File: config.mk
export PLATFORM = asap7
export DESIGN_NAME = uart_port_ex
export DESIGN_NICKNAME = d
export VERILOG_FILES = /design/src/rtl/uart_pkg.sv /design/src/rtl/uart_fifo_sa.sv /design/src/rtl/uart_port_ex.sv
export SDC_FILE = /design/constraint.sdc
export NUM_CORES = 1
export LEC_CHECK = 0
export ABC_AREA = 1
export BUFFER_PORTS_ARGS = -buffer_cell BUFx4_ASAP7_75t_R
export CAP_MARGIN = 0
export CORE_MARGIN = 1
export CORE_UTILIZATION = 45
export CORNER = BC
export CTS_BUF_LIST = BUFx4_ASAP7_75t_R BUFx8_ASAP7_75t_R
export CTS_CLUSTER_DIAMETER = 8
export CTS_CLUSTER_SIZE = 28
export DETAILED_ROUTE_END_ITERATION = 6
export SETUP_SLACK_MARGIN = 10.0
export SLEW_MARGIN = 5
export SYNTH_ARGS = -nofsm -noshare
export SYNTH_HDL_FRONTEND = slang
export SYNTH_SLANG_ARGS = --single-unit
File: constraint.sdc
# times in ps, capacitances in fF
create_clock -name clk -period 1420 [get_ports clk]
set_input_delay 284 -clock clk [delete_from_list [all_inputs] [get_ports clk]]
set_output_delay 284 -clock clk [all_outputs]
set_load 5 [all_outputs]
File: src/rtl/uart_pkg.sv
// uart_pkg: shared types for uart_port_ex (parity codes, engine states, RX FIFO entry)
package uart_pkg;
   typedef enum logic [1:0] {PAR_NONE = 2'b00, PAR_EVEN = 2'b01, PAR_ODD = 2'b10, PAR_RSVD = 2'b11} parity_e;
   typedef enum logic [2:0] {TX_IDLE, TX_START, TX_DATA, TX_PARITY, TX_STOP} tx_state_e;
   typedef enum logic [2:0] {RX_IDLE, RX_START, RX_DATA, RX_PARITY, RX_STOP} rx_state_e;
   typedef struct packed {
      logic       frame_err;
      logic       parity_err;
      logic [7:0] data;
   } rx_entry_t;
   // keeps only the low 5..8 bits selected by the data length code
   function automatic logic [7:0] bits_mask(input logic [1:0] code);
      return 8'hFF >> (2'd3 - code);
   endfunction
endpackage

File: src/rtl/uart_fifo_sa.sv
// uart_fifo_sa: show-ahead synchronous FIFO
// Ports: clk/rst; i_push+i_data write; i_pop consumes head; o_data is the head
// (0 when empty); o_full/o_empty/o_level report occupancy.
module uart_fifo_sa #(
   parameter int WIDTH = 8,
   parameter int DEPTH = 16
) (
   input  logic                     clk,
   input  logic                     rst,
   input  logic                     i_push,
   input  logic [WIDTH-1:0]         i_data,
   input  logic                     i_pop,
   output logic [WIDTH-1:0]         o_data,
   output logic                     o_full,
   output logic                     o_empty,
   output logic [$clog2(DEPTH):0]   o_level
);
   localparam int AW = $clog2(DEPTH);
   logic [WIDTH-1:0] r_mem [DEPTH];
   logic [AW:0]      r_wr, r_rd;
   logic             w_push, w_pop;
   // extra pointer bit separates full from empty
   assign o_level = r_wr - r_rd;
   assign o_empty = r_wr == r_rd;
   assign o_full  = o_level == (AW+1)'(DEPTH);
   assign w_pop   = i_pop && !o_empty;
   // a push into a full FIFO is accepted only when the head leaves in the same cycle
   assign w_push  = i_push && (!o_full || w_pop);
   assign o_data  = o_empty ? '0 : r_mem[r_rd[AW-1:0]];
   always_ff @(posedge clk)
      if (w_push) r_mem[r_wr[AW-1:0]] <= i_data;
   always_ff @(posedge clk)
      if (rst) begin
         r_wr <= '0;
         r_rd <= '0;
      end else begin
         if (w_push) r_wr <= r_wr + (AW+1)'(1);
         if (w_pop)  r_rd <= r_rd + (AW+1)'(1);
      end
endmodule

File: src/rtl/uart_port_ex.sv
// uart_port_ex: UART with x16 baud generator, TX/RX engines and TX/RX FIFOs
// Ports: clk/rst; uart_rx/uart_tx serial lines; en/div_x16 baud control;
// data_bits/parity_mode/stop2 frame format; tx_* and rx_* streams;
// rx_parity_err/rx_frame_err head flags; rx_overrun sticky (overrun_clr);
// tx_busy/rx_busy engine activity; tx_level/rx_level FIFO occupancy.
module uart_port_ex import uart_pkg::*; #(
   parameter int CLK_HZ           = 50_000_000,
   parameter int DEFAULT_BAUDRATE = 9_600,
   parameter int DIV_WIDTH        = 16,
   parameter int TX_FIFO_DEPTH    = 16,
   parameter int RX_FIFO_DEPTH    = 64
) (
   input  logic                             clk,
   input  logic                             rst,
   input  logic                             uart_rx,
   output logic                             uart_tx,
   input  logic                             en,
   input  logic [DIV_WIDTH-1:0]             div_x16,
   input  logic [1:0]                       data_bits,
   input  logic [1:0]                       parity_mode,
   input  logic                             stop2,
   input  logic                             tx_valid,
   output logic                             tx_ready,
   input  logic [7:0]                       tx_data,
   output logic                             rx_valid,
   input  logic                             rx_ready,
   output logic [7:0]                       rx_data,
   output logic                             rx_parity_err,
   output logic                             rx_frame_err,
   output logic                             rx_overrun,
   input  logic                             overrun_clr,
   output logic                             tx_busy,
   output logic                             rx_busy,
   output logic [$clog2(TX_FIFO_DEPTH):0]   tx_level,
   output logic [$clog2(RX_FIFO_DEPTH):0]   rx_level
);
   localparam int DEF_DIV = CLK_HZ / (16 * DEFAULT_BAUDRATE);
   parity_e              w_pm;
   logic [DIV_WIDTH-1:0] r_baud_cnt, w_div;
   logic                 w_tick;
   assign w_pm   = parity_e'(parity_mode);
   assign w_div  = (div_x16 < DIV_WIDTH'(2)) ? DIV_WIDTH'(DEF_DIV) : div_x16;
   // >= keeps the period bounded if the divider shrinks mid-count
   assign w_tick = en && (r_baud_cnt >= w_div - DIV_WIDTH'(1));
   always_ff @(posedge clk)
      r_baud_cnt <= (rst || !en || w_tick) ? '0 : r_baud_cnt + DIV_WIDTH'(1);
   // ---------------- TX ----------------
   tx_state_e  r_tx_st, w_tx_nxt;
   logic [4:0] r_tx_cnt;
   logic [2:0] r_tx_idx, r_tx_nb;
   logic [7:0] r_tx_sh, w_tx_sh, w_tx_head;
   logic       r_tx_par, r_tx_st2, r_tx_pbit, r_uart_tx;
   logic       w_tx_line, w_tx_load, w_tx_end, w_tx_empty, w_tx_full;
   assign w_tx_end = w_tick && r_tx_cnt == ((r_tx_st == TX_STOP && r_tx_st2) ? 5'd31 : 5'd15);
   always_comb begin
      w_tx_nxt  = r_tx_st;
      w_tx_load = 1'b0;
      case (r_tx_st)
         TX_IDLE:   if (!w_tx_empty) begin
                       w_tx_load = 1'b1;
                       w_tx_nxt  = TX_START;
                    end
         TX_START:  if (w_tx_end) w_tx_nxt = TX_DATA;
         TX_DATA:   if (w_tx_end && r_tx_idx == r_tx_nb) begin
                       if (r_tx_par) w_tx_nxt = TX_PARITY;
                       else          w_tx_nxt = TX_STOP;
                    end
         TX_PARITY: if (w_tx_end) w_tx_nxt = TX_STOP;
         TX_STOP:   if (w_tx_end) begin
                       w_tx_load = !w_tx_empty;
                       if (w_tx_empty) w_tx_nxt = TX_IDLE;
                       else            w_tx_nxt = TX_START;
                    end
         default:   w_tx_nxt = TX_IDLE;
      endcase
      w_tx_sh   = w_tx_load ? w_tx_head : (r_tx_st == TX_DATA && w_tx_end) ? r_tx_sh >> 1 : r_tx_sh;
      // line level is registered from the next state so uart_tx never glitches
      w_tx_line = (w_tx_nxt == TX_START) ? 1'b0 :
                  (w_tx_nxt == TX_DATA) ? w_tx_sh[0] :
                  (w_tx_nxt == TX_PARITY) ? r_tx_pbit : 1'b1;
   end
   always_ff @(posedge clk)
      if (rst) begin
         r_tx_st   <= TX_IDLE;
         r_uart_tx <= 1'b1;
         r_tx_sh   <= '0;
         r_tx_cnt  <= '0;
         r_tx_idx  <= '0;
         r_tx_nb   <= '0;
         r_tx_par  <= 1'b0;
         r_tx_st2  <= 1'b0;
         r_tx_pbit <= 1'b0;
      end else begin
         r_tx_st   <= w_tx_nxt;
         r_uart_tx <= w_tx_line;
         r_tx_sh   <= w_tx_sh;
         if (w_tx_load) begin
            r_tx_cnt  <= '0;
            r_tx_idx  <= '0;
            r_tx_nb   <= {1'b0, data_bits} + 3'd4;
            r_tx_par  <= w_pm == PAR_EVEN || w_pm == PAR_ODD;
            r_tx_st2  <= stop2;
            r_tx_pbit <= (^(w_tx_head & bits_mask(data_bits))) ^ (w_pm == PAR_ODD);
         end else if (w_tx_end) begin
            r_tx_cnt <= '0;
            if (r_tx_st == TX_DATA) r_tx_idx <= r_tx_idx + 3'd1;
         end else if (w_tick) r_tx_cnt <= r_tx_cnt + 5'd1;
      end
   assign uart_tx  = r_uart_tx;
   assign tx_busy  = r_tx_st != TX_IDLE;
   assign tx_ready = !w_tx_full;
   uart_fifo_sa #(.WIDTH(8), .DEPTH(TX_FIFO_DEPTH)) u_tx_fifo (
      .clk(clk), .rst(rst), .i_push(tx_valid && tx_ready), .i_data(tx_data),
      .i_pop(w_tx_load), .o_data(w_tx_head), .o_full(w_tx_full),
      .o_empty(w_tx_empty), .o_level(tx_level));
   // ---------------- RX ----------------
   rx_state_e  r_rx_st, w_rx_nxt;
   logic       r_sync1, r_sync2, r_rx_prev;
   logic [3:0] r_rx_cnt;
   logic [2:0] r_rx_idx, r_rx_nb;
   logic [7:0] r_rx_sh;
   logic       r_rx_par, r_rx_odd, r_rx_perr, r_ovr;
   logic       w_rx_start, w_rx_samp, w_stop_samp, w_rx_pop, w_rx_full, w_rx_empty;
   rx_entry_t  w_rx_in, w_rx_head;
   // falling edge only counts when the previous synchronised sample was high
   assign w_rx_start  = r_rx_st == RX_IDLE && r_rx_prev && !r_sync2;
   assign w_rx_samp   = w_tick && r_rx_cnt == ((r_rx_st == RX_START) ? 4'd7 : 4'd15);
   assign w_stop_samp = r_rx_st == RX_STOP && w_rx_samp;
   assign w_rx_pop    = rx_valid && rx_ready;
   assign w_rx_in     = '{frame_err: !r_sync2, parity_err: r_rx_perr, data: r_rx_sh};
   always_comb begin
      w_rx_nxt = r_rx_st;
      case (r_rx_st)
         RX_IDLE:   if (w_rx_start) w_rx_nxt = RX_START;
         RX_START:  if (w_rx_samp) begin
                       if (r_sync2) w_rx_nxt = RX_IDLE;
                       else         w_rx_nxt = RX_DATA;
                    end
         RX_DATA:   if (w_rx_samp && r_rx_idx == r_rx_nb) begin
                       if (r_rx_par) w_rx_nxt = RX_PARITY;
                       else          w_rx_nxt = RX_STOP;
                    end
         RX_PARITY: if (w_rx_samp) w_rx_nxt = RX_STOP;
         RX_STOP:   if (w_rx_samp) w_rx_nxt = RX_IDLE;
         default:   w_rx_nxt = RX_IDLE;
      endcase
   end
   always_ff @(posedge clk)
      if (rst) begin
         r_sync1   <= 1'b1;
         r_sync2   <= 1'b1;
         r_rx_prev <= 1'b1;
         r_rx_st   <= RX_IDLE;
         r_rx_cnt  <= '0;
         r_rx_idx  <= '0;
         r_rx_nb   <= '0;
         r_rx_sh   <= '0;
         r_rx_par  <= 1'b0;
         r_rx_odd  <= 1'b0;
         r_rx_perr <= 1'b0;
         r_ovr     <= 1'b0;
      end else begin
         r_sync1   <= uart_rx;
         r_sync2   <= r_sync1;
         r_rx_prev <= r_sync2;
         r_rx_st   <= w_rx_nxt;
         if (w_rx_start) begin
            r_rx_cnt  <= '0;
            r_rx_idx  <= '0;
            r_rx_sh   <= '0;
            r_rx_perr <= 1'b0;
            r_rx_nb   <= {1'b0, data_bits} + 3'd4;
            r_rx_par  <= w_pm == PAR_EVEN || w_pm == PAR_ODD;
            r_rx_odd  <= w_pm == PAR_ODD;
         end else if (w_rx_samp) begin
            r_rx_cnt <= '0;
            if (r_rx_st == RX_DATA) begin
               r_rx_sh[r_rx_idx] <= r_sync2;
               r_rx_idx          <= r_rx_idx + 3'd1;
            end
            if (r_rx_st == RX_PARITY) r_rx_perr <= (^r_rx_sh ^ r_rx_odd) != r_sync2;
         end else if (w_tick) r_rx_cnt <= r_rx_cnt + 4'd1;
         // set wins over a simultaneous clear
         r_ovr <= (w_stop_samp && w_rx_full && !w_rx_pop) || (r_ovr && !overrun_clr);
      end
   uart_fifo_sa #(.WIDTH(10), .DEPTH(RX_FIFO_DEPTH)) u_rx_fifo (
      .clk(clk), .rst(rst), .i_push(w_stop_samp), .i_data(w_rx_in),
      .i_pop(w_rx_pop), .o_data(w_rx_head), .o_full(w_rx_full),
      .o_empty(w_rx_empty), .o_level(rx_level));
   assign rx_valid      = !w_rx_empty;
   assign rx_data       = w_rx_head.data;
   assign rx_parity_err = w_rx_head.parity_err;
   assign rx_frame_err  = w_rx_head.frame_err;
   assign rx_overrun    = r_ovr;
   assign rx_busy       = r_rx_st != RX_IDLE;
endmodule

File: asap7_excerpts/config.mk
# Excerpt of asap7/config.mk
# A value set with ?= is a default, which the design's own settings replace.
export DONT_USE_CELLS          = *x1p*_ASAP7* *xp*_ASAP7*
export DONT_USE_CELLS          += SDF* ICG*
export IO_PLACER_H             ?= M4
export IO_PLACER_V             ?= M5
export MIN_ROUTING_LAYER       ?= M2
export MIN_CLK_ROUTING_LAYER   ?= M4
export MAX_ROUTING_LAYER       ?= M7
File: asap7_excerpts/tech.lef
# Excerpt of asap7/lef/asap7_tech_1x_201209.lef
LAYER M2
  TYPE ROUTING ;
  DIRECTION HORIZONTAL ;
  WIDTH 0.018 ;
  PITCH 0.045 0.036 ;
END M2
LAYER M3
  TYPE ROUTING ;
  DIRECTION VERTICAL ;
  PITCH 0.036 ;
  WIDTH 0.018 ;
END M3
LAYER M4
  TYPE ROUTING ;
  DIRECTION HORIZONTAL ;
  PITCH 0.048 ;
  WIDTH 0.024 ;
END M4
LAYER M5
  TYPE ROUTING ;
  DIRECTION VERTICAL ;
  PITCH 0.048 ;
  WIDTH 0.024 ;
END M5
LAYER M6
  TYPE ROUTING ;
  DIRECTION HORIZONTAL ;
  PITCH 0.064 ;
  WIDTH 0.032 ;
END M6
LAYER M7
  TYPE ROUTING ;
  DIRECTION VERTICAL ;
  PITCH 0.064 ;
  WIDTH 0.032 ;
  TYPE ROUTING ;
  DIRECTION VERTICAL ;
END M7
# Excerpt of asap7/lef/asap7sc7p5t_28_R_1x_220121a.lef
SITE asap7sc7p5t
  CLASS CORE ;
  SIZE 0.054 BY 0.270 ;
END asap7sc7p5t
File: asap7_excerpts/setRC.tcl
# Excerpt of asap7/setRC.tcl
# Resistance in kohm and capacitance in fF, per um of wire. Final timing uses extracted values instead.
set_layer_rc -layer M2 -resistance 4.62311E-02 -capacitance 1.84542E-01
set_layer_rc -layer M3 -resistance 3.63251E-02 -capacitance 1.53955E-01
set_layer_rc -layer M4 -resistance 2.03083E-02 -capacitance 1.89434E-01
set_layer_rc -layer M5 -resistance 1.93005E-02 -capacitance 1.71593E-01
set_layer_rc -layer M6 -resistance 1.18619E-02 -capacitance 1.76146E-01
set_layer_rc -layer M7 -resistance 1.25311E-02 -capacitance 1.47030E-01
set_wire_rc -signal -resistance 3.23151E-02 -capacitance 1.73323E-01
set_wire_rc -clock -resistance 5.13971E-02 -capacitance 1.44549E-01
File: asap7_excerpts/cells.lib
/* Parts of the Liberty data used for synthesis and timing (excerpt, values as in the source). It
   holds, for a selection of cell families, the type with the most instances after synthesis of run
   1. Some cells of the worst setup path after synthesis of run 1 are included. Some of that path's
   arcs have their delay table, in full. Further tables are examples, with their first few index
   points only. All files have the units and conditions of the first. Everything else is left out.
   */
/* asap7/lib/NLDM/asap7sc7p5t_AO_RVT_FF_nldm_211120.lib.gz */
library (asap7sc7p5t_AO_RVT_FF_nldm_211120) {
  delay_model : table_lookup;
  capacitive_load_unit (1,ff);
  leakage_power_unit : "1pW";
  time_unit : "1ps";
  voltage_unit : "1V";
  nom_temperature : 0;
  nom_voltage : 0.77;
  operating_conditions (PVT_0P77V_0C) {
    process : 1;
    temperature : 0;
    voltage : 0.77;
  }
  lu_table_template (delay_template_7x7_x1) {
    variable_1 : input_net_transition;
    variable_2 : total_output_net_capacitance;
  }
  cell (AOI21x1_ASAP7_75t_R) {
    area : 0.11664;
    pin (Y) {
      direction : output;
      function : "(!A1 * !B) + (!A2 * !B)";
      timing () {
        related_pin : "A2";
        timing_sense : negative_unate;
        timing_type : combinational;
        cell_rise (delay_template_7x7_x1) {
          index_1 ("5, 10, 20, 40, 80, 160, 320");
          index_2 ("0.36, 0.72, 1.44, 2.88, 5.76, 11.52, 23.04");
          values ( \
            "6.61904, 7.57595, 9.43794, 13.1391, 20.4504, 35.0378, 64.2007", \
            "7.76555, 8.77546, 10.6628, 14.3608, 21.6687, 36.3202, 65.4578", \
            "9.39493, 10.5845, 12.7651, 16.7629, 24.143, 38.7732, 67.8957", \
            "11.7534, 13.1869, 15.8286, 20.4805, 28.7235, 43.594, 72.5818", \
            "15.2158, 17.0023, 20.3459, 26.1667, 36.0269, 52.7429, 82.5106", \
            "20.6427, 22.9044, 27.1395, 34.3163, 46.5634, 66.3428, 100.886", \
            "29.273, 32.1719, 37.6842, 47.0505, 62.379, 87.3435, 128.041" \
          );
        }
      }
    }
    pin (A1) {
      direction : input;
      capacitance : 1.23979;
    }
    pin (A2) {
      direction : input;
      capacitance : 1.08977;
    }
    pin (B) {
      direction : input;
      capacitance : 1.24162;
    }
  }
}
/* asap7/lib/NLDM/asap7sc7p5t_INVBUF_RVT_FF_nldm_220122.lib.gz */
library (asap7sc7p5t_INVBUF_RVT_FF_nldm_211120) {
  cell (INVx1_ASAP7_75t_R) {
    area : 0.04374;
    leakage_power () {
      value : 32.6162;
    }
    pin (Y) {
      direction : output;
      function : "!A";
    }
    pin (A) {
      direction : input;
      capacitance : 0.683716;
    }
  }
}
/* asap7/lib/NLDM/asap7sc7p5t_OA_RVT_FF_nldm_211120.lib.gz */
library (asap7sc7p5t_OA_RVT_FF_nldm_211120) {
  power_lut_template (power_template_7x7_x1) {
    variable_1 : input_transition_time;
    variable_2 : total_output_net_capacitance;
  }
  cell (OAI21x1_ASAP7_75t_R) {
    area : 0.11664;
    leakage_power () {
      value : 91.5746;
    }
    pin (Y) {
      direction : output;
      function : "(!A1 * !A2) + (!B)";
      internal_power () {
        related_pin : "B";
        when : "(!A1 * A2)";
        rise_power (power_template_7x7_x1) {
          index_1 ("5, 10, 20");
          index_2 ("0.72, 1.44, 2.88");
          values ( \
            "0.448331, 0.457, 0.469057", \
            "0.437945, 0.443176, 0.454229", \
            "0.438069, 0.442039, 0.446175" \
          );
        }
      }
    }
    pin (A1) {
      direction : input;
      capacitance : 1.23921;
    }
    pin (A2) {
      direction : input;
      capacitance : 1.07892;
    }
    pin (B) {
      direction : input;
      capacitance : 1.37889;
    }
  }
}
/* asap7/lib/NLDM/asap7sc7p5t_SIMPLE_RVT_FF_nldm_211120.lib.gz */
library (asap7sc7p5t_SIMPLE_RVT_FF_nldm_250407) {
  lu_table_template (delay_template_7x7) {
    variable_1 : input_net_transition;
    variable_2 : total_output_net_capacitance;
  }
  cell (NOR2x1_ASAP7_75t_R) {
    area : 0.08748;
    pin (Y) {
      direction : output;
      function : "(!A * !B)";
      timing () {
        related_pin : "B";
        timing_sense : negative_unate;
        timing_type : combinational;
        cell_fall (delay_template_7x7) {
          index_1 ("5, 10, 20, 40, 80, 160, 320");
          index_2 ("0.72, 1.44, 2.88, 5.76, 11.52, 23.04, 46.08");
          values ( \
            "5.76459, 7.58798, 11.061, 17.8188, 31.1867, 57.8425, 111.108", \
            "7.09374, 9.07232, 12.5792, 19.3799, 32.7821, 59.4597, 112.744", \
            "8.81029, 11.4265, 15.6103, 22.5113, 35.9617, 62.696, 115.993", \
            "11.1162, 14.5169, 20.0074, 28.5541, 42.3803, 69.1332, 122.453", \
            "14.1667, 18.6409, 25.8586, 37.1815, 54.4579, 82.1005, 135.469", \
            "18.2503, 24.149, 33.5791, 48.4299, 71.3225, 106.142, 161.47", \
            "23.5388, 31.4111, 43.8414, 63.4648, 93.5587, 139.744, 209.659" \
          );
        }
      }
    }
    pin (A) {
      direction : input;
      capacitance : 1.08944;
    }
    pin (B) {
      direction : input;
      capacitance : 1.10419;
    }
  }
}
/* asap7/lib/NLDM/asap7sc7p5t_SEQ_RVT_FF_nldm_220123.lib */
library (asap7sc7p5t_SEQ_RVT_FF_nldm_220123) {
  power_lut_template (passive_power_template_7x1) {
    variable_1 : input_transition_time;
  }
  cell (DFFHQNx1_ASAP7_75t_R) {
    area : 0.2916;
    leakage_power () {
      value : 150.698;
    }
    pin (QN) {
      direction : output;
      function : "IQN";
    }
    pin (CLK) {
      direction : input;
      capacitance : 0.52201;
      internal_power () {
        when : "(!D * !QN)";
        fall_power (passive_power_template_7x1) {
          index_1 ("5, 10");
          values ( \
            "0.729938, 0.724046" \
          );
        }
      }
    }
    pin (D) {
      direction : input;
      capacitance : 0.62135;
    }
    ff (IQN,IQNN) {
      clocked_on : "CLK";
      next_state : "!D";
    }
  }
}
; ---- Yosys cells after proc, flatten, opt, wreduce, memory -nomap -nowiden
; Memory sizes are Yosys's and may differ from the RTL's. A register that Yosys moved wholly into a read port is not among the register bits.
; Index checks and enable logic that the tools add are counted.
; W data, S select, Z words.
[classes]
muxes = 40
bitwise_logic = 3
reduce_logical = 49
eq_ne = 27
shifts = 1
order_cmp = 4
n_addsub = 14
[op_table]
columns = op, count
row1 = $mux W3, 12
row2 = $pmux W3 S5, 2
row3 = $mux W8, 3
row4 = $logic_and A1 B1 Y1, 20
row5 = $eq A3 B2 Y1 const B, 6
row6 = $add A16 B1 Y16 const B, 1
row7 = $ge A16 B16 Y1, 1
row8 = $lt A16 B2 Y1 const B, 1
row9 = $mux W16, 1
row10 = $reduce_xor A8 Y1, 2
row11 = $sub A16 B1 Y16 const B, 1
row12 = $add A5 B1 Y5 const B, 3
row13 = $add A7 B1 Y7 const B, 2
row14 = $mux W4, 3
row15 = $mux W6, 2
row16 = $mux W1, 11
row17 = $eq A5 B5 Y1, 2
row18 = $mux W10, 1
row19 = $ne A2 B2 Y1 const B, 5
row20 = $eq A3 B1 Y1 const B, 3
row21 = $and A8 B8 Y8, 1
row22 = $bwmux W8, 1
row23 = $logic_not A1 Y1, 8
row24 = $shr A8 B2 Y8 const A, 1
row25 = 30 further kinds, 45
[totals]
inputBits = 36
n_memories = 2
regBits = 94
mem_bits_rw = 768
[mem_list]
columns = name, words, word_bits, read_ports, rd_clocked_by_memory_dff, write_ports, line
row1 = u_rx_fifo.r_mem, 64, 10, 1, 1, 1, uart_fifo_sa.sv:19  ; logic [WIDTH-1:0] r_mem [DEPTH];
row2 = u_tx_fifo.r_mem, 16, 8, 1, 1, 1, uart_fifo_sa.sv:19

; ---- Depth between registers and ports, before layout
; Gate-level depths: netlist of run 1.
[logic_depth]
word_depth = 13
depth_mapped = 23
ltp_nobuf = 22

; ---- By module
; From an unflattened synthesis of run 1, not the netlist that was laid out.
[hier_totals]
hier_cells = 6641
area_unflattened_um2 = 880.559
[modules_own_cells]
columns = module, seq_area_each_um2, n_inst, area_per_inst_um2, cells_each
row1 = uart_fifo_sa (u_rx_fifo), 192.456, 1, 677.285, 4929
row2 = uart_fifo_sa (u_tx_fifo), 41.407, 1, 127.254, 1045
row3 = uart_port_ex, 20.412, 1, 76.020, 667

; ---- Worst setup path before layout of run 1
; Ideal clock, no wire load.
[synth_path]
kind = input port to flip-flop
startpoint = input port div_x16[12]
endpoint = memory u_rx_fifo.r_mem[28][2]
setup_slack_ps = 733.0
required_ps = 1404.6
arrival_time_ps = 671.5
path_stages = 22
path_cell_list = BUFx3 NOR2x1 NAND2x2 NOR2x2 AOI21x1 NAND3x2 NOR2x1 NAND2x1 NAND2x1 AOI21x1 NOR2x1 NAND2x1 NOR2x2 NAND2x1 AOI21x1 NAND2x2 NOR3x2 BUFx12f NAND3x2 BUFx6f OAI21x1 NAND2x2
[synth_via]
elab_chain_cells = 10
[synth_rtl]
columns = element, line
row1 = start: declaration, uart_port_ex.sv:18  ; input logic [DIV_WIDTH-1:0] div_x16,
row2 = $lt A16 B2 Y1, uart_port_ex.sv:42  ; assign w_div = (div_x16 < DIV_WIDTH'(2)) ? DIV_WIDTH'(DEF_DIV) : div_x16;
row3 = $mux W16 (*), uart_port_ex.sv:42
row4 = $sub A16 B1 Y16 (*), uart_port_ex.sv:44  ; assign w_tick = en && (r_baud_cnt >= w_div - DIV_WIDTH'(1));
row5 = $ge A16 B16 Y1 (*), uart_port_ex.sv:44
row6 = $logic_and A1 B1 Y1 (*), uart_port_ex.sv:44
row7 = $logic_and A1 B1 Y1 (*), uart_port_ex.sv:127  ; assign w_rx_samp = w_tick && r_rx_cnt == ((r_rx_st == RX_START) ? 4'd7 : 4'd15);
row8 = $logic_and A1 B1 Y1 (*), uart_port_ex.sv:128  ; assign w_stop_samp = r_rx_st == RX_STOP && w_rx_samp;
row9 = $logic_and A1 B1 Y1 (*), uart_fifo_sa.sv:28  ; assign w_push = i_push && (!o_full || w_pop);
row10 = $mux W1 (*), uart_fifo_sa.sv:31  ; if (w_push) r_mem[r_wr[AW-1:0]] <= i_data;
row11 = $mux W1 (implied by the code) (*), uart_fifo_sa.sv:31
row12 = end: declaration, uart_fifo_sa.sv:19
; Every way passes the cells marked *; elsewhere a longest branch is shown, timed or not.

; ---- The excerpt's cells in the synthesized netlist of run 1
[synth_cell_usage]
columns = lib_cell, count, total_area_um2
row1 = DFFHQNx1, 872, 254.275
row2 = OAI21x1, 797, 92.962
row3 = INVx1, 746, 32.630
row4 = NOR2x1, 230, 20.120
row5 = AOI21x1, 89, 10.381
row6 = types not in the excerpt (33), 3239, 356.219
row7 = all cells, 5973, 766.587

; ---- Slew, load and delay along the worst setup path after synthesis of run 1
; Ideal clock, no wire load.
[synth_launch]
kind = input port to flip-flop
port_arrival_ps = 284.0
[synth_path_arcs]
columns = lib_cell, pins, edge_in_out, in_slew_ps, output_load_fF, arc_delay_ps
row1 = BUFx3, A -> Y, fall -> fall, 0.0, 5.27, 14.4
row2 = NOR2x1, B -> Y, fall -> rise, 12.0, 2.22, 12.0
row3 = NAND2x2, B -> Y, rise -> fall, 17.2, 2.79, 9.4
row4 = NOR2x2, A -> Y, fall -> rise, 12.1, 5.69, 14.2
row5 = AOI21x1, A2 -> Y, rise -> fall, 21.2, 9.70, 27.3
row6 = NAND3x2, A -> Y, fall -> rise, 48.7, 4.48, 23.4
row7 = NOR2x1, B -> Y, rise -> fall, 29.1, 3.58, 19.5
row8 = NAND2x1, B -> Y, fall -> rise, 26.6, 4.60, 24.0
row9 = NAND2x1, B -> Y, rise -> fall, 33.2, 1.09, 10.0
row10 = AOI21x1, A2 -> Y, fall -> rise, 13.3, 2.28, 13.6
row11 = NOR2x1, A -> Y, rise -> fall, 21.0, 1.73, 14.0
row12 = NAND2x1, A -> Y, fall -> rise, 15.8, 2.23, 15.5
row13 = NOR2x2, B -> Y, rise -> fall, 19.8, 3.56, 12.5
row14 = NAND2x1, B -> Y, fall -> rise, 17.7, 1.22, 11.4
row15 = AOI21x1, A1 -> Y, rise -> fall, 13.3, 11.73, 30.9
row16 = NAND2x2, B -> Y, fall -> rise, 56.2, 5.76, 26.2
row17 = NOR3x2, A -> Y, rise -> fall, 30.9, 5.37, 18.8
row18 = BUFx12f, A -> Y, fall -> fall, 26.1, 20.41, 22.3
row19 = NAND3x2, A -> Y, fall -> rise, 14.2, 10.67, 23.4
row20 = BUFx6f, A -> Y, rise -> rise, 46.5, 10.78, 23.9
row21 = OAI21x1, A2 -> Y, rise -> fall, 15.1, 2.04, 10.7
row22 = NAND2x2, A -> Y, fall -> rise, 17.3, 0.62, 10.1
[synth_path_end]
arrival_time_ps = 671.5
required_ps = 1404.6
setup_slack_ps = 733.0

==> results.ini, run 1 <==
[routing]
vias = 50400
avgRoutedWirePerCell_um = 2.94
first_pass_iters = 7
drc = 0
ant_nets = 0
drt_iter0_drc = 813
via_per_inst = 8.22
routed_wl_um = 18000

[sta]
hold_viol_final = 0
worst_slew_pin_slew_ps = 284
slew_headroom_pct = 11.2
fin_crit_sh_pct = 62.7
max_freq_ghz = 1.12
drv_slew = 0
finalSetupViolCount = 0
skew_ps = 8.44
fin_crit_ps = 890
setup_tns_ps = 0
rsz0062_at_grt = false

[logic_synthesis]
yosysTopAreaCell = DFFHQNx1
synthCells = 5973
postSynthAreaPerCell_um2 = 0.128
synth_nets = 6016
synth.distinct_cells = 38
synthArstFlopShare_pct = 0
ys_seq_area_share_pct = 33.2
yosys-top-cells-count = DFFHQNx1, OAI21x1, INVx1, AO21x1, NAND3x1
ys_ff_latch = 872
yosys_warnings = 1
synth_ff_type = DFFHQNx1
yosysMostFrequentCell = DFFHQNx1
netlist_area_um2 = 767
yosysTopAreaCellShare_pct = 33.2
synthTopCellsByArea = DFFHQNx1, OAI21x1, NAND3x1, AO21x1, NAND2x2

[power]
p_clk_share_pct = 34.9
intPower_mw = 1.49
power.switching_mw = 0.596
powerDensity_nw_per_um2 = 2680
irDropWorstVdd_mv = 1.23
p_sw_share_pct = 28.6
p_comb_share_pct = 16.5
seq_power_share_pct = 48.6
leakagePower_nw = 531

[floorplan]
die_height_um = 43.3
io_pins = 64
rows = 152
dieArea_um2 = 1870
core-area_um2 = 1690
start_util_pct = 45.3
die_w_um = 43.3

[cts]
htreeDepth = 3
cts_buffers = 83
cts.sinks = 872
cts.clk_slew.worst_paths_ps = 14
clockBufferDepth = 3
cts_resized = 0
cts_tree = built
clkLatencyLatePin_ps = 80
cts_hold_buf = 0
cts_root_buf = BUFx8
postCtsSetupBuffers = 0

[cells_and_area]
layout-drive-gt1-share_pct = 22.9
final_cells = 6134
nFillCells = 8428
antennaDiodeCount = 0
final_nets = 5732
area_growth_syn_to_layout_pct = 1.39

[global_route]
groute.layer.m2.usage_pct = 28.6
grt_pass1_wl_um = 26700
grt_pass1_vias = 44500
track_usage_pct = 11.4
grt_max_degree = 131
use_m4_pct = 2.21
gr-usage-m3_pct = 23.4
gr-max-usage-layer = M2
grt_overflow = 0

[worst_setup_path]
slowest_delay_ps = 87
crit_required_ps = 1136
worstPathCellList = BUFx6f -> BUFx16f -> BUFx3 -> OA21x2 -> AO21x1 -> OA21x2 -> OAI21x1 -> AOI21x1 -> OA21x2 -> OA21x2 -> BUFx4
crit_top_cell = OA21x2
cp_slowest_cell = DFFHQNx3
endpoint_kind = output port
worstPathArrival_ps = 606
path_max_fanout = 73
start_kind = register
crit_type = reg -> out

[worst_hold_path]
hold_class = reg -> reg

[outcome]
status = finished clean

[run]
drv_cap = 0

[placement]
dp_hpwl_um = 10400
port_buffers = 63
place_inst = 5983
place_congestion = 0.559

==> final cells by class <==
type                       count  area (um^2)  share of cell area, %
multi-input combinational   3841          438                   56.3
clock buffer                  92         16.0                   2.06
timing repair buffer         140         15.6                   2.00
clock inverter                57         8.85                   1.14
inverter                     751         33.4                   4.29
tap                          381         11.1                   1.43
sequential                   872          254                   32.7
==> routing by layer <==
| layer | wire [um] | vias up |
|---|---|---|
| M1 | - | 18900 |
| M2 | 7470 | 29000 |
| M3 | 8840 | 2368 |
| M4 | 1490 | 163 |
| M5 | 238 | 2 |
| M6 | 0 | 0 |
| M7 | 0 | - |
==> logic make-up (layout without fill, tap and decap cells) <==
group	count (synthesis)	after routing	synth area share [%]
flops	872	872	33.2
compound gates	2120	2120	28.6
xor+xnor	51	51	1.07
buf+inv	1260	1040	9.71
simple gates	1660	1660	27.2
fa+ha+maj	10	10	0.238
==> final timing paths <==
kind / cells past startpoint / slack (ps) / startpoint / to
max: 11 / 530 / register / rx_parity_err
min: 1 / 32 / r_sync1$_SDFF_PP1_ / r_sync2$_SDFF_PP1_
max reg2reg: 19 / 787 / u_rx_fifo.r_wr[0]$_SDFFE_PP0P_ / u_rx_fifo.r_mem[1][4]$_DFFE_PP_
min reg2reg: 1 / 32 / r_sync1$_SDFF_PP1_ / r_sync2$_SDFF_PP1_
==> state kept, by name, indices dropped and copies added (netlist names), 3 cells and up, named ones only <==
signal	count
r_tx_cnt	5
r_rx_sh	8
r_tx_idx	3
u_rx_fifo.r_rd	7
r_tx_nb	3
u_rx_fifo.r_wr	7
r_rx_cnt	4
r_baud_cnt	16
u_tx_fifo.r_wr	5
u_rx_fifo.r_mem	640
r_rx_st	3
r_rx_idx	3
r_rx_nb	3
u_tx_fifo.r_mem	128
r_tx_st	3
r_tx_sh	8
u_tx_fifo.r_rd	5
==> critical path: cells and delay by family, from the launching register on <==
kind                   cells  cell delay, ps
buffers and inverters      4             159
AO/OA/AOI/OAI              7             141
flip-flops                 1              87
==> placed cells by master, fill, tap and decap left out, types with 89 or more instances in the layout <==
cell	netlist	routed
AOI21x1	89	89
BUFx8	0	91
AO21x1	743	743
INVx1	746	726
NAND2x2	392	392
NAND2x1	360	360
NAND3x1	495	495
OA21x2	469	469
DFFHQNx1	872	868
OAI21x1	797	797
NOR2x1	230	230
==> per-stage QoR <==
step	setup slack, ps	util, %	hold WS [ps]	cell area (um^2)	total power, mW
after floorplan	733	-	30.4	767	1.34
after global placement	508	44.4	32.1	750	1.39
after detailed placement	496	44.5	32.8	752	1.39
after CTS	586	45.9	31.6	777	2.09
after global routing	540	46.0	33.4	777	2.13
final	530	46.0	31.8	777	2.08
==> power groups by stage <==
stage / Clock, mW / Combinational, mW / Sequential [mW]
global placement: 0 / 0.344 / 1.05
finish: 0.726 / 0.344 / 1.01
global route: 0.760 / 0.360 / 1.01
CTS: 0.731 / 0.346 / 1.01
detailed placement: 0 / 0.345 / 1.05
floorplan: 0 / 0.302 / 1.04
Power figures use the tool's default switching activity.
==> run 2: changes to the inputs <==
==> constraint.sdc (replaced) <==
# times in ps, capacitances in fF
create_clock -name clk -period 720 [get_ports clk]
set_input_delay 144 -clock clk [delete_from_list [all_inputs] [get_ports clk]]
set_output_delay 144 -clock clk [all_outputs]
set_load 5 [all_outputs]
==> run 2 against run 1 <==
Effect of this change:
- via count is 0.87% higher
- combinational power increased by 96%
- critical path type unchanged
- critical path depth down 1
- worst setup slack got worse by 460 ps
- final cell count increased by 1.4%
- clock power up 100%
- flip-flop and latch count stayed put
- utilization is 0.57 points higher
- sequential power is 98% higher
- final area up 1.2%
- first-iteration DRC count up 9.8%
==> results.ini, run 2 (synthesis results as in run 1) <==
[worst_setup_path]
r2r_cells = 17
timing.rr.start = u_rx_fifo.r_wr[0]$_SDFFE_PP0P_
r2r_end = u_rx_fifo.r_mem[11][8]$_DFFE_PP_
start_kind = register
crit_type = reg -> out
worstPathArrival_ps = 507
endpoint_kind = output port
r2r_slack_ps = 147
path_max_fanout = 54
crit_required_ps = 576

[routing]
drt_iter0_drc = 893
first_pass_iters = 4
vias = 50900
drc = 0
via_per_inst = 8.18
ant_nets = 0
avgRoutedWirePerCell_um = 2.95
routed_wl_um = 18300

[sta]
max_freq_ghz = 1.54
worst_slew_pin_slew_ps = 300
skew_ps = 6.57
drv_slew = 0
fin_crit_sh_pct = 90.5
rsz0062_at_grt = false
fin_crit_ps = 651
setup_tns_ps = 0
hold_viol_final = 0
finalSetupViolCount = 0
slew_headroom_pct = 6.16

[cells_and_area]
largest_reg_flops = 640
final_nets = 5813
area_growth_syn_to_layout_pct = 2.65
layout-drive-gt1-share_pct = 24.1
final_common_cell = DFFHQNx1
finalInstanceArea_um2 = 787
mostFrequentLayoutCells = DFFHQNx1, OAI21x1, AO21x1
antennaDiodeCount = 0
utilization_pct = 46.5

[worst_hold_path]
hold_class = reg -> reg
whs_path_depth = 1
hp-start = r_sync1$_SDFF_PP1_
min_to = r_sync2$_SDFF_PP1_

[floorplan]
die_height_um = 43.3
rows = 152
dieArea_um2 = 1870
start_util_pct = 45.3
io_pins = 64
core-area_um2 = 1690
die_w_um = 43.3

[power]
leakagePower_nw = 544
irDropWorstVdd_mv = 2.09
powerDensity_nw_per_um2 = 5250

[global_route]
track_usage_pct = 11.6
grt_overflow = 0
groute.layer.m2.usage_pct = 29.2
grt_max_degree = 117
grt_pass1_wl_um = 27100
gr-max-usage-layer = M2
grt_pass1_vias = 45000
use_m4_pct = 2.71
gr-usage-m3_pct = 23.3

[cts]
cts.clk_slew.worst_paths_ps = 14
cts_hold_buf = 0
cts_root_buf = BUFx8
clockBufferDepth = 3
htreeDepth = 3
postCtsSetupBuffers = 0
cts_buffers = 85
clkLatencyLatePin_ps = 79
cts_resized = 0
cts_tree = built
cts.sinks = 872

[placement]
place_congestion = 0.562
port_buffers = 63
dp_hpwl_um = 11200
dpl_cell_area_um2 = 760

[run]
drv_cap = 0

[outcome]
status = finished clean

## run 2: cell types whose count changed in the layout (fill, tap and decap cells not counted), moves of 3 or more
cell,before,now
BUFx6f,17,43
INVx2,18,22
BUFx4,64,67
INVx5,13,6
INVx3,21,24
BUFx3,54,109
## run 2: worst max-delay path by stage
| stage | from | end | slack (ps) | cells after the start |
|---|---|---|---|---|
| global route | register | rx_data[6] | 65 | 10 |
| global placement | div_x16[8] | u_rx_fifo.r_mem[36][7]$_DFFE_PP_ | 63 | 22 |
| finish | register | rx_data[6] | 69 | 10 |
| CTS | register | rx_data[4] | 82 | 10 |
| floorplan | div_x16[12] | u_rx_fifo.r_mem[28][2]$_DFFE_PP_ | 173 | 22 |
| detailed placement | div_x16[8] | u_rx_fifo.r_mem[36][7]$_DFFE_PP_ | 60 | 22 |
## run 2: layout make-up
| cell class | instances | area, um^2 |
|---|---|---|
| fill | 8547 | 904 |
| multi-input combinational | 3841 | 438 |
| sequential | 872 | 254 |
| inverter | 751 | 33.4 |
| timing repair buffer | 219 | 23.5 |
| clock buffer | 97 | 16.7 |
| tap | 381 | 11.1 |
| clock inverter | 59 | 9.90 |
## run 2: metal layers
layer,wire (um),vias up
M1,-,19100
M2,7520,29100
M3,8780,2502
M4,1770,200
M5,263,0
M6,0,0
M7,0,-
## run 2: power by group
group          switching, mW  internal (mW)  total, mW  leakage [nW]
clock network          0.796          0.663       1.46          19.4
registers             0.0495           1.95       2.00           136
logic                  0.335          0.338      0.674           388
## run 2: critical path, stage by stage, from the launching register on
cell	delay (ps)
DFFHQNx3	95
INVx3	60
BUFx6f	47
AO21x1	30
AO21x1	17
AO21x1	16
AO21x1	17
AO21x1	21
AOI21x1	10
OA21x2	20
BUFx4	22
## run 2: metrics by stage
stage | worst slack [ps] | hold slack [ps] | power, mW | std cells
2_1_floorplan | 173 | 30.4 | 2.65 | 5973
3_3_place_gp | 62.6 | 31.9 | 2.74 | 6060
3_5_place_dp | 59.8 | 32.1 | 2.74 | 6064
4_1_cts | 81.6 | 32.8 | 4.15 | 6220
5_1_grt | 64.9 | 33.8 | 4.23 | 6220
6_report | 68.7 | 32.4 | 4.13 | 6220
